`src/rtl/alu_cc_writeback_if.sv`:
```
// Handshake and data bundle between the ALU stage, the condition-code/writeback
// buffer and its consumers.
interface alu_cc_writeback_if #(
  parameter int WIDTH = 64
);
  logic             in_valid;
  logic             in_ready;
  logic [1:0]       alu_mode;
  logic [WIDTH-1:0] a;
  logic [WIDTH-1:0] b;
  logic [WIDTH-1:0] alu_out;
  logic             set_cc;
  logic [3:0]       dst_id;
  logic             out_valid;
  logic             out_ready;
  logic [WIDTH-1:0] out_result;
  logic [3:0]       out_dst;
  logic             cc_zf;
  logic             cc_sf;
  logic             cc_of;
  logic [3:0]       cond_fn;
  logic             cond_true;

  modport master (
    output in_valid, alu_mode, a, b, alu_out, set_cc, dst_id, out_ready, cond_fn,
    input  in_ready, out_valid, out_result, out_dst, cc_zf, cc_sf, cc_of, cond_true
  );

  modport slave (
    input  in_valid, alu_mode, a, b, alu_out, set_cc, dst_id, out_ready, cond_fn,
    output in_ready, out_valid, out_result, out_dst, cc_zf, cc_sf, cc_of, cond_true
  );
endinterface

```
`src/rtl/alu_cc_writeback.sv`:
```
// ALU condition-code register, branch/cmov condition evaluation and in-order
// result FIFO toward writeback. Define ALU_CC_FWD_EN for same-cycle flag forwarding.
module alu_cc_writeback #(
  parameter int WIDTH = 64,
  parameter int DEPTH = 2
) (
  input logic                clk,
  input logic                reset,
  alu_cc_writeback_if.slave  bus
);
  localparam int PTR_W = $clog2(DEPTH);
  localparam int CNT_W = PTR_W + 1;
  localparam logic [CNT_W-1:0] DEPTH_C = CNT_W'(DEPTH);

  typedef struct packed {
    logic zf;
    logic sf;
    logic of;
  } cc_t;

  function automatic cc_t calc_flags(input logic [1:0] mode, input logic [WIDTH-1:0] op_a,
                                     input logic [WIDTH-1:0] op_b, input logic [WIDTH-1:0] res);
    cc_t f;
    f.zf = (res == {WIDTH{1'b0}});
    f.sf = res[WIDTH-1];
    case (mode)
      2'b00:   f.of = (op_a[WIDTH-1] == op_b[WIDTH-1]) && (res[WIDTH-1] != op_a[WIDTH-1]);
      2'b01:   f.of = (op_a[WIDTH-1] != op_b[WIDTH-1]) && (res[WIDTH-1] != op_a[WIDTH-1]);
      default: f.of = 1'b0;
    endcase
    return f;
  endfunction

  // Signed-compare style conditions; l is "less than" after a subtract.
  function automatic logic cond_eval(input logic [3:0] fn, input cc_t f);
    logic l;
    logic r;
    l = f.sf ^ f.of;
    case (fn)
      4'd0:    r = 1'b1;
      4'd1:    r = l | f.zf;
      4'd2:    r = l;
      4'd3:    r = f.zf;
      4'd4:    r = ~f.zf;
      4'd5:    r = ~l;
      4'd6:    r = ~l & ~f.zf;
      default: r = 1'b0;
    endcase
    return r;
  endfunction

  logic [WIDTH-1:0] data_mem_r [DEPTH];
  logic [3:0]       dst_mem_r  [DEPTH];
  logic [PTR_W-1:0] head_r;
  logic [PTR_W-1:0] tail_r;
  logic [CNT_W-1:0] count_r;
  cc_t              cc_r;
  cc_t              new_cc_s;
  cc_t              eval_cc_s;
  logic             push_s;
  logic             pop_s;

  // Handshake decode; readiness depends only on the registered count.
  always_comb begin
    push_s   = bus.in_valid && (count_r < DEPTH_C);
    pop_s    = bus.out_ready && (count_r != {CNT_W{1'b0}});
    new_cc_s = calc_flags(bus.alu_mode, bus.a, bus.b, bus.alu_out);
  end

`ifdef ALU_CC_FWD_EN
  // Flags of the op being accepted bypass the register for same-cycle branches.
  always_comb begin
    if (push_s && bus.set_cc) begin
      eval_cc_s = new_cc_s;
    end else begin
      eval_cc_s = cc_r;
    end
  end
`else
  // Conditions see only the registered flags.
  always_comb begin
    eval_cc_s = cc_r;
  end
`endif

  // FIFO head presentation; an empty FIFO shows zeros.
  always_comb begin
    bus.in_ready  = (count_r < DEPTH_C);
    bus.out_valid = (count_r != {CNT_W{1'b0}});
    bus.cc_zf     = cc_r.zf;
    bus.cc_sf     = cc_r.sf;
    bus.cc_of     = cc_r.of;
    bus.cond_true = cond_eval(bus.cond_fn, eval_cc_s);
    if (bus.out_valid) begin
      bus.out_result = data_mem_r[head_r];
      bus.out_dst    = dst_mem_r[head_r];
    end else begin
      bus.out_result = {WIDTH{1'b0}};
      bus.out_dst    = 4'd0;
    end
  end

  // FIFO storage; contents are qualified by count so they need no reset.
  always_ff @(posedge clk) begin
    if (push_s) begin
      data_mem_r[tail_r] <= bus.alu_out;
      dst_mem_r[tail_r]  <= bus.dst_id;
    end
  end

  // Pointers, occupancy and condition-code register; reset wins over traffic.
  always_ff @(posedge clk) begin
    if (reset) begin
      head_r  <= {PTR_W{1'b0}};
      tail_r  <= {PTR_W{1'b0}};
      count_r <= {CNT_W{1'b0}};
      cc_r    <= '{zf: 1'b1, sf: 1'b0, of: 1'b0};
    end else begin
      if (push_s) begin
        tail_r <= tail_r + PTR_W'(1);
      end
      if (pop_s) begin
        head_r <= head_r + PTR_W'(1);
      end
      case ({push_s, pop_s})
        2'b10:   count_r <= count_r + CNT_W'(1);
        2'b01:   count_r <= count_r - CNT_W'(1);
        default: count_r <= count_r;
      endcase
      if (push_s && bus.set_cc) begin
        cc_r <= new_cc_s;
      end
    end
  end
endmodule

```
`src/flat_wrapper.sv`:
```
// flat-port wrapper written by rule: the top's interface ports become plain ports
module alu_cc_writeback_flat 
#(
  parameter int WIDTH = 64,
  parameter int DEPTH = 2
)
  (clk, reset, bus_in_valid, bus_alu_mode, bus_a, bus_b, bus_alu_out, bus_set_cc, bus_dst_id, bus_out_ready, bus_cond_fn, bus_in_ready, bus_out_valid, bus_out_result, bus_out_dst, bus_cc_zf, bus_cc_sf, bus_cc_of, bus_cond_true);
  alu_cc_writeback_if #(.WIDTH(WIDTH)) bus_i ();
  input logic clk;
  input logic reset;
  input wire logic [$bits(bus_i.in_valid)-1:0] bus_in_valid;
  input wire logic [$bits(bus_i.alu_mode)-1:0] bus_alu_mode;
  input wire logic [$bits(bus_i.a)-1:0] bus_a;
  input wire logic [$bits(bus_i.b)-1:0] bus_b;
  input wire logic [$bits(bus_i.alu_out)-1:0] bus_alu_out;
  input wire logic [$bits(bus_i.set_cc)-1:0] bus_set_cc;
  input wire logic [$bits(bus_i.dst_id)-1:0] bus_dst_id;
  input wire logic [$bits(bus_i.out_ready)-1:0] bus_out_ready;
  input wire logic [$bits(bus_i.cond_fn)-1:0] bus_cond_fn;
  output wire logic [$bits(bus_i.in_ready)-1:0] bus_in_ready;
  output wire logic [$bits(bus_i.out_valid)-1:0] bus_out_valid;
  output wire logic [$bits(bus_i.out_result)-1:0] bus_out_result;
  output wire logic [$bits(bus_i.out_dst)-1:0] bus_out_dst;
  output wire logic [$bits(bus_i.cc_zf)-1:0] bus_cc_zf;
  output wire logic [$bits(bus_i.cc_sf)-1:0] bus_cc_sf;
  output wire logic [$bits(bus_i.cc_of)-1:0] bus_cc_of;
  output wire logic [$bits(bus_i.cond_true)-1:0] bus_cond_true;
  assign bus_i.in_valid = bus_in_valid;
  assign bus_i.alu_mode = bus_alu_mode;
  assign bus_i.a = bus_a;
  assign bus_i.b = bus_b;
  assign bus_i.alu_out = bus_alu_out;
  assign bus_i.set_cc = bus_set_cc;
  assign bus_i.dst_id = bus_dst_id;
  assign bus_i.out_ready = bus_out_ready;
  assign bus_i.cond_fn = bus_cond_fn;
  assign bus_in_ready = bus_i.in_ready;
  assign bus_out_valid = bus_i.out_valid;
  assign bus_out_result = bus_i.out_result;
  assign bus_out_dst = bus_i.out_dst;
  assign bus_cc_zf = bus_i.cc_zf;
  assign bus_cc_sf = bus_i.cc_sf;
  assign bus_cc_of = bus_i.cc_of;
  assign bus_cond_true = bus_i.cond_true;
  alu_cc_writeback #(.WIDTH(WIDTH), .DEPTH(DEPTH)) u_core (.clk(clk), .reset(reset), .bus(bus_i));
endmodule
```
`config.mk`:
```
export PLATFORM = ihp-sg13g2
export DESIGN_NAME = alu_cc_writeback_flat
export DESIGN_NICKNAME = d
export VERILOG_FILES = /design/src/rtl/alu_cc_writeback_if.sv /design/src/rtl/alu_cc_writeback.sv /design/src/flat_wrapper.sv
export SDC_FILE = /design/constraint.sdc
export NUM_CORES = 1
export LEC_CHECK = 0
export BUFFER_PORTS_ARGS = -buffer_cell sg13g2_buf_2
export CAP_MARGIN = 20
export CORE_MARGIN = 17
export CORE_UTILIZATION = 46
export CTS_CLUSTER_DIAMETER = 80
export DETAILED_ROUTE_END_ITERATION = 7
export GPL_TIMING_DRIVEN = 0
export MAX_ROUTING_LAYER = Metal4
export PLACE_DENSITY_LB_ADDON = 0.12
export SKIP_CTS_REPAIR_TIMING = 1
export SLEW_MARGIN = 15
export SYNTH_ARGS = -nofsm -noshare
export SYNTH_HDL_FRONTEND = slang
export SYNTH_SLANG_ARGS = --single-unit
```
`constraint.sdc`:
```
create_clock -name clk -period 1 [get_ports clk]
set_clock_uncertainty 0.05 [all_clocks]
set_input_delay 0.1 -clock clk [delete_from_list [all_inputs] [get_ports clk]]
set_output_delay 0.1 -clock clk [all_outputs]
set_load 0.05 [all_outputs]
```
* Yosys cells after proc, flatten, opt, wreduce, memory -nomap -nowiden
Memory sizes are Yosys's and may differ from the RTL's. A register that Yosys moved wholly into a read port is not among the register bits.
Cells that the tools add are included.
** Word-level totals
- Bits in registers :: 7
- RAM bits :: 136
- Word-level logic and storage cells :: 51
- Memories kept :: 2
- Input port bits :: 207
- Output and inout bits :: 74
** Cells by class
- $lt $le $gt $ge :: 1
- Equality and inequality tests :: 12
- Bitwise operators :: 5
- Multiplexer cells :: 11
- Reductions and logical operators :: 10
- Add/subtract/negate cells :: 4
** Memories
- u_core.data_mem_r :: depth 2, width 64, read ports 1, clocked after memory_dff 1, write ports 1, RTL line alu_cc_writeback.sv:52 : logic [WIDTH-1:0] data_mem_r [DEPTH];
- u_core.dst_mem_r :: depth 2, width 4, read ports 1, clocked after memory_dff 1, write ports 1, RTL line alu_cc_writeback.sv:53 : logic [3:0] dst_mem_r [DEPTH];
** Operators with widths (count)
- $logic_not 64->1 :: 1
- $mux 64 :: 1
- $eq 4x3->1 const B :: 3
- $eq 4x2->1 const B :: 2
- $pmux 1 s7 :: 1
- $mux 1 :: 6
- $logic_and 1x1->1 :: 5
- $eq 2x1->1 const B :: 2
- $eq 4x1->1 const B :: 1
- $logic_not 4->1 :: 1
- $mux 4 :: 1
- $pmux 2 s2 :: 1
- $reduce_bool 2->1 :: 2
- $add 1x1->1 const B :: 2
- $add 2x1->2 const B :: 1
- $eq 2x2->1 const B :: 1
- $logic_not 2->1 :: 1
- $lt 2x2->1 const B :: 1
- $ne 1x1->1 :: 2
- $not 1->1 :: 2
- $pmux 1 s2 :: 1
- $sub 2x1->2 const B :: 1
- $and 1x1->1 :: 1
- $eq 1x1->1 :: 1
- 2 further kinds :: 2

* Logic depth before layout (Yosys ltp)
Gate-level depths: netlist of run 1.
- Word-level depth :: 4
- Depth in mapped cells :: 7

* Least setup slack after synthesis of run 1
No wires, ideal clock.
- Path type :: register to output
- Start :: reg u_core.cc_r, in the netlist u_core.bus.cc_sf
- End :: out bus_cond_true
- Arrival :: 1.035 ns
- Slack :: -0.185 ns
- Data required time :: 0.850 ns
- Stages on the path, launching flop included :: 5
- Path through :: dfrbpq_1 xor2_1 mux2_1 a21oi_1 a21oi_1
** Between the ends
- Cells in the longest elaborated chain, start to end :: 4
- Elaborated cells on any way between the ends :: 5
- Those cells by class :: mux: 1; bitwise: 4
** RTL lines
- start: declaration :: RTL line alu_cc_writeback.sv:57 : cc_t cc_r;
- start signal: assignment :: RTL line alu_cc_writeback.sv:117 : cc_r <= '{zf: 1'b1, sf: 1'b0, of: 1'b0};
- start signal: assignment :: RTL line alu_cc_writeback.sv:131 : cc_r <= new_cc_s;
- $xor 1x1->1 (*) :: RTL line alu_cc_writeback.sv:38 : l = f.sf ^ f.of;
- $not 1->1 :: RTL line alu_cc_writeback.sv:45, alu_cc_writeback.sv:46
- $and 1x1->1 :: RTL line alu_cc_writeback.sv:46 : 4'd6: r = ~l & ~f.zf;
- $pmux 1 s7 (*) :: RTL line alu_cc_writeback.sv:39 : case (fn)
- end: declaration :: RTL line flat_wrapper.sv:27 : output wire logic [$bits(bus_i.cond_true)-1:0] bus_cond_true;
Mark *: on every way between the ends. The rest lies on a longest branch, timed or not.

==> results.md, run 1 <==
- Commonest non-fill, non-tap cells in the layout: 144 x tiehi, 139 x buf_8, 139 x mux2_1, 139 x dfrbpq_1, 91 x buf_2
- Layout cell share with drive strength beyond 1: 36.64%
- RSZ-0062 raised after global routing: true
- Clk sink count: 144
- Post-Layout Cell Count: 1100
- Startpoint types: flip-flop
- Yosys Warn Count: 1
- Register bit total from synthesis: 144
- Total die area: 39710 um2
- Worst path slowest cell: dfrbpq_2
- Die H: 199.3 um
- Initial Util: 46.96%
- Min Hold Slack: 0.01745 ns
- Compound-Gate Fraction of Synth Area: 5.703%
- Crit-path cells: buf_8, buf_1, buf_8, buf_8, nand2b_1, a21oi_2, buf_8
- Synth top area share: 56.14%
- Cells on worst reg2reg path: 11
- Multiplexer share of the synthesized area: 20.07%
- Largest net degree at the start of global routing: 17
- Fmax: 0.7120 GHz
- FILL cells: 901
- Max-fanout violation count: 1
- FF-to-FF End: u_core.data_mem_r[0][63]
- Die width: 199.3 um
- WP data required: 0.85 ns
- Leakage: 609.6 nW
- Crit-path max cell delay: 0.19 ns
- Total vias in the final route: 6075
- Setup ws final: -0.4046 ns
- Synthesized area per cell: 21.19 um2
- CTS tree: built
- Final Net Count: 1293
- Delay-heaviest family, CP: buffers and inverters
- Core area: 26760 um2
- Critical path endpoint category: output port
- Library cells used by synthesis: 26
- TritonCTS Buffers: 49
- Port Buffers: 153
- Clk slew on worst S/H paths: 0.03 ns
- Tcrit/Tclk final: 140.5%
- Routed Antenna Nets: 0
- Worst Path Class, Setup: flip-flop to output port
- Starting DRT DRC Count: 320
- Post-synthesis xor/xnor area fraction: 0.4620%
- Final Hold Viols: 0
- Worst reg2reg setup slack: -0.26 ns
- Reg2reg start: u_core.count_r[1]
- Simple-gate share of the synthesized area: 12.36%
- Post-DP HPWL: 23530 um
- Hold depth: 4
- Measured slew at the worst slew-check pin: 0.5102 ns
- CTS root buffer: buf_8
- Rows: 43
- Worst EP arrival: 1.25 ns
- Grt ovf: 0
- Synth Instances: 593
- DR WL/cell: 31.98 um
- First-pass GRT wire length: 44240 um
- Status: complete, but fails checks
- Main combinational cell family by area after synthesis: multiplexers
- Initial antenna violation count: 0
- Drt pass-1 iters: 4
- VDD IR max: 11.80 mV
- Crit-path max FO: 8
- Max clock buf depth: 3
- Final WL: 35180 um
- Hold Path Origin: bus_alu_out[6]
- Violated checks: fanout limit, setup timing
- H-tree lvl count: 5
- Slew Limit Fails: 0
- Synthesized area: 12570 um2
- Register area share after synthesis: 56.14%
- Vias in the first global route: 5888
- Setup violations, final: 160
- Dominant cells by area after synthesis: dfrbpq_1 56%, mux2_1 20%, a21oi_1 5.5%
- Gpl congestion: 0.6321
- I/O pins: 281
- Layout area overhead: 70.94%
- TAP cells: 0
- ANT cells: 0
- Drt via density: 5.523
- Tmin final: 1.405 ns
- Pwr dens: 992.5 nW/um2
- Cell taking the most area after synthesis: dfrbpq_1
- Later-pin clock latency in the skew report: 0.37 ns
- Commonest non-fill, non-tap cell in the layout: tiehi
- GR Util All Layers: 13.89%
- Cell count after placement: 925
- Hold EP: u_core.bus.cc_zf
- Max Cap Violations: 0
- Residual DRC: 0
- Crit path top cell by count: buf_8
- Bufs and invs on worst path: 5
- Worst hold path type: input pin to flip-flop
- Slew headroom: 79.65%
-- worst register-to-register path, delay by kind of cell (launching register included) --
kind,cells,stage delay [ns]
DFF,1,0.21
muxes,1,0.16
and+or+nand+nor,2,0.13
buffers and inverters,8,0.58
-- synth_stat cells, drive strengths merged --
library cell	number
inv	4
nand2	76
tiehi	1
or4	1
o21ai	3
nand2b	70
nor4	16
a21oi	76
dfrbpq	144
nor2	7
buf	40
or3	1
nand3	1
xnor2	1
mux2	139
nor3	2
nand4	4
xor2	3
nor2b	4
-- metrics by stage --
step	utilization [%]	total power [mW]	TNS (ns)	setup WS, ns	area, um2
after floorplan	-	11.94	-2.827	-0.07938	13750
after global placement	56.57	12.67	-12.54	-0.3735	15140
after detailed placement	57.54	12.86	-74.93	-0.8197	15400
after CTS	63.49	19.80	-104.51	-1.130	16990
after global routing	80.27	21.95	-46.12	-0.4870	21480
final	80.27	21.32	-35.90	-0.4046	21480
-- sequential cells by signal, indices dropped and copies added (netlist names), named ones only --
register / flops
u_core.data_mem_r: 128
u_core.count_r: 2
u_core.dst_mem_r: 8
u_core.head_r: 1
u_core.tail_r: 1
u_core.bus.cc_zf: 1
u_core.bus.cc_sf: 1
u_core.bus.cc_of: 1
-- cells by family after synthesis --
| kind of cell | Yosys count |
|---|---|
| multiplexers | 139 |
| flip-flops | 144 |
| AO/OA/AOI/OAI | 79 |
| other | 1 |
| XOR/XNOR | 4 |
| buffers and inverters | 44 |
| AND/OR/NAND/NOR | 182 |
-- worst max-delay path by stage --
stage / from / to / slack, ns / depth (start not counted)
detailed placement: u_core.count_r[1] / u_core.data_mem_r[0][10] / -0.82 / 9
global route: flip-flop / bus_out_result[53] / -0.49 / 8
CTS: flip-flop / bus_out_result[53] / -1.13 / 9
floorplan: u_core.count_r[1] / u_core.data_mem_r[0][10] / -0.08 / 7
finish: flip-flop / bus_out_result[20] / -0.40 / 7
global placement: bus_alu_out[62] / u_core.bus.cc_zf / -0.37 / 5
-- layer usage --
metal	GRT usage, %	routed length [um]	up-vias
Metal3	15.83	13990	174
Metal2	25.26	19840	2872
Metal4	0.03349	1346	0
Metal1	-	-	3029
Metal5	-	0	-
-- layout make-up --
class	instances	area (um2)	area share, %
Buffer	36	914.5	4.257
Clock buffer	49	1504	7.002
Clock inverter	16	87.09	0.4054
Inverter	4	47.17	0.2196
Multi-Input combinational cell	404	5356	24.93
Sequential cell	144	7063	32.88
Tie cell	144	1045	4.865
Timing Repair Buffer	303	5463	25.43
-- power breakdown --
group	total, mW	internal (mW)	switching (mW)
registers	10.0	9.50	0.540
logic	4.28	2.47	1.82
clock network	7.00	4.79	2.21
No activity file was read; power rests on OpenSTA's default activity.
==> run 2: changes to the inputs <==
--- a/config.mk
+++ b/config.mk
@@ -7,13 +7,13 @@
 export LEC_CHECK = 0
 export BUFFER_PORTS_ARGS = -buffer_cell sg13g2_buf_2
 export CAP_MARGIN = 20
-export CORE_MARGIN = 17
 export CORE_UTILIZATION = 46
 export CTS_CLUSTER_DIAMETER = 80
 export DETAILED_ROUTE_END_ITERATION = 7
 export GPL_TIMING_DRIVEN = 0
 export MAX_ROUTING_LAYER = Metal4
 export PLACE_DENSITY_LB_ADDON = 0.12
+export RECOVER_POWER = 100
 export SKIP_CTS_REPAIR_TIMING = 1
 export SLEW_MARGIN = 15
 export SYNTH_ARGS = -nofsm -noshare
==> constraint.sdc (replaced) <==
create_clock -name clk -period 1.2 [get_ports clk]
set_clock_uncertainty 0.05 [all_clocks]
set_input_delay 0.12 -clock clk [delete_from_list [all_inputs] [get_ports clk]]
set_output_delay 0.12 -clock clk [all_outputs]
set_load 0.05 [all_outputs]
==> run 2 against run 1 <==
  * The run still ends with fanout limit, setup timing unresolved
  * Via count is 3.3% lower
  * Worst setup slack better by 0.12 ns
  * Combinational power is 25% lower
  * Utilization is 4.2 points lower
  * Critical path type unchanged
==> results.md, run 2 (synthesis results as in run 1) <==
- Startpoint types: flip-flop
- Final WL: 33150 um (-5.8%)
- Setup ws final: -0.2809 ns (+0.1237 ns)
- DR WL/cell: 30.75 um (-3.8%)
- Residual DRC: 0 (unchanged)
- Area occupied by multi-input gates: 5294 um2 (-1.2%)
- Max clock buf depth: 3 (unchanged)
- I/O pins: 281 (unchanged)
- Later-pin clock latency in the skew report: 0.37 ns (about the same)
- Leakage: 643.8 nW (+5.6%)
- Gpl congestion: 0.6423 (+1.6%)
- CTS tree: built
- Clk sink count: 144 (unchanged)
- Violated checks: fanout limit, setup timing
- Worst hold path type: input pin to flip-flop
- Measured slew at the worst slew-check pin: 0.3718 ns (-0.1384 ns)
- Die width: 200.3 um (+0.50%)
- Max Cap Violations: 0 (unchanged)
- H-tree lvl count: 5 (unchanged)
- Rows: 43 (unchanged)
- Starting DRT DRC Count: 278 (-13%)
- First-pass GRT wire length: 44110 um (-0.29%)
- Commonest non-fill, non-tap cell in the layout: tiehi
- ANT cells: 0 (unchanged)
- CTS root buffer: buf_8
- Total vias in the final route: 5876 (-3.3%)
- WL Metal3: 14310 um (+2.3%)
- Tmin final: 1.481 ns
- Status: complete, but fails checks
- Commonest non-fill, non-tap cells in the layout: 144 x tiehi, 141 x dfrbpq_1, 139 x mux2_1
- Min Hold Slack: 0.05373 ns (+0.03628 ns)
- RSZ-0062 raised after global routing: true
- Fmax: 0.6753 GHz
- Worst Path Class, Setup: flip-flop to output port
- Layout cell share with drive strength beyond 1: 32.84% (-3.8 points)
- Tcrit/Tclk final: 123.4%
- TAP cells: 0 (unchanged)
- GR Util All Layers: 13.82% (-0.071 points)
- WP data required: 1.03 ns (+0.18 ns)
- Initial antenna violation count: 0 (unchanged)
- Worst EP arrival: 1.31 ns (+0.06 ns)
- Pwr dens: 851.3 nW/um2 (-14%)
- Largest net degree at the start of global routing: 17 (unchanged)
- Biggest register: u_core.data_mem_r
- Drt pass-1 iters: 4 (unchanged)
- Grt ovf: 0 (unchanged)
- Port Buffers: 153 (unchanged)
- Initial Util: 46.96% (unchanged)
- Final Net Count: 1271 (-1.7%)
- Register area: 7060 um2 (about the same)
- Die H: 200.3 um (+0.50%)
- Metal4 WL post-DR: 973 um (-28%)
- Critical path endpoint category: output port
- Slew Limit Fails: 0 (unchanged)
- Metal2 wire length: 17870 um (-10%)
- Total die area: 40110 um2 (+1.0%)
- Routed Antenna Nets: 0 (unchanged)
- Crit-path max FO: 8 (unchanged)
- Biggest regs: u_core.data_mem_r: 128 flops, u_core.dst_mem_r: 8 flops, u_core.count_r: 2 flops
- Post-layout util: 76.11% (-4.2 points)
- Final Hold Viols: 0 (unchanged)
- Vias in the first global route: 5938 (+0.85%)
- Clk slew on worst S/H paths: 0.03 ns (about the same)
- TritonCTS Buffers: 49 (unchanged)
- Total power: 17.34 mW (-19%)
- Post-DP HPWL: 23810 um (+1.2%)
- VDD IR max: 10.20 mV (-14%)
- Max FFs per register: 128 (unchanged)
- Layout area overhead: 62.07%
- Setup violations, final: 168 (+5.0%)
- Drt via density: 5.451 (-1.3%)
- FILL cells: 1008 (+12%)
- Slew headroom: 85.17% (+5.5 points)
- Sum Neg Setup Slack: -19.75 ns (+16.14 ns)
- Max-fanout violation count: 1 (unchanged)
- Core area: 26760 um2 (unchanged)
## run 2: changes by cell type in the layout (fill, tap and decap cells not counted), moves of 3 or more
cell	change
buf_16	-13
a21oi_2	-6
nand2_2	-3
nand2_1	+3
buf_8	-22
a21oi_1	+6
buf_1	+13
## run 2: worst max-delay path, stage by stage, from the launching register on
cell      delay (ns)
dfrbpq_2        0.20
buf_8           0.10
buf_16          0.08
buf_16          0.07
buf_16          0.07
buf_16          0.07
nand2_1         0.08
a21oi_1         0.11
buf_4           0.16
## run 2: stage by stage
stage	worst slack, ns	std cells	instance area [um2]
after floorplan	0.07644	736	13610
after global placement	-0.1707	889	15000
after detailed placement	-0.6336	925	15260
after CTS	-0.9209	990	16850
after global routing	-0.3603	1078	20370
final	-0.2809	1078	20370
## run 2: cell type report
cell class                 count  area share, %
multi-input combinational    404          26.00
sequential                   144          34.66
tie                          144          5.131
inverter                       4         0.1158
buffer                        38          4.009
clock inverter                16         0.4276
clock buffer                  49          7.385
timing repair buffer         279          22.27
## run 2: final timing paths
kind         cells past startpoint  slack, ns                    start                  endpoint
max                              8      -0.28                flip-flop        bus_out_result[38]
min                              5       0.05                bus_a[63]          u_core.bus.cc_of
max reg2reg                      7      -0.14        u_core.count_r[1]  u_core.data_mem_r[0][46]
min reg2reg                      1       0.27  u_core.data_mem_r[0][9]   u_core.data_mem_r[0][9]
## run 2: where the power goes
part           internal (mW)  switching, mW
Combinational           1.80           1.42
Sequential              7.91          0.442
Clock                   3.99           1.77
Total                   13.7           3.63
## run 2: metal layers
layer / vias to the layer above / global-route usage [%] / part of all wire [%]
Metal3: 127 / 16.37 / 43
Metal2: 2766 / 24.23 / 54
Metal4: 0 / 0.1656 / 2.9
Metal5: - / - / 0
Metal1: 2983 / - / -
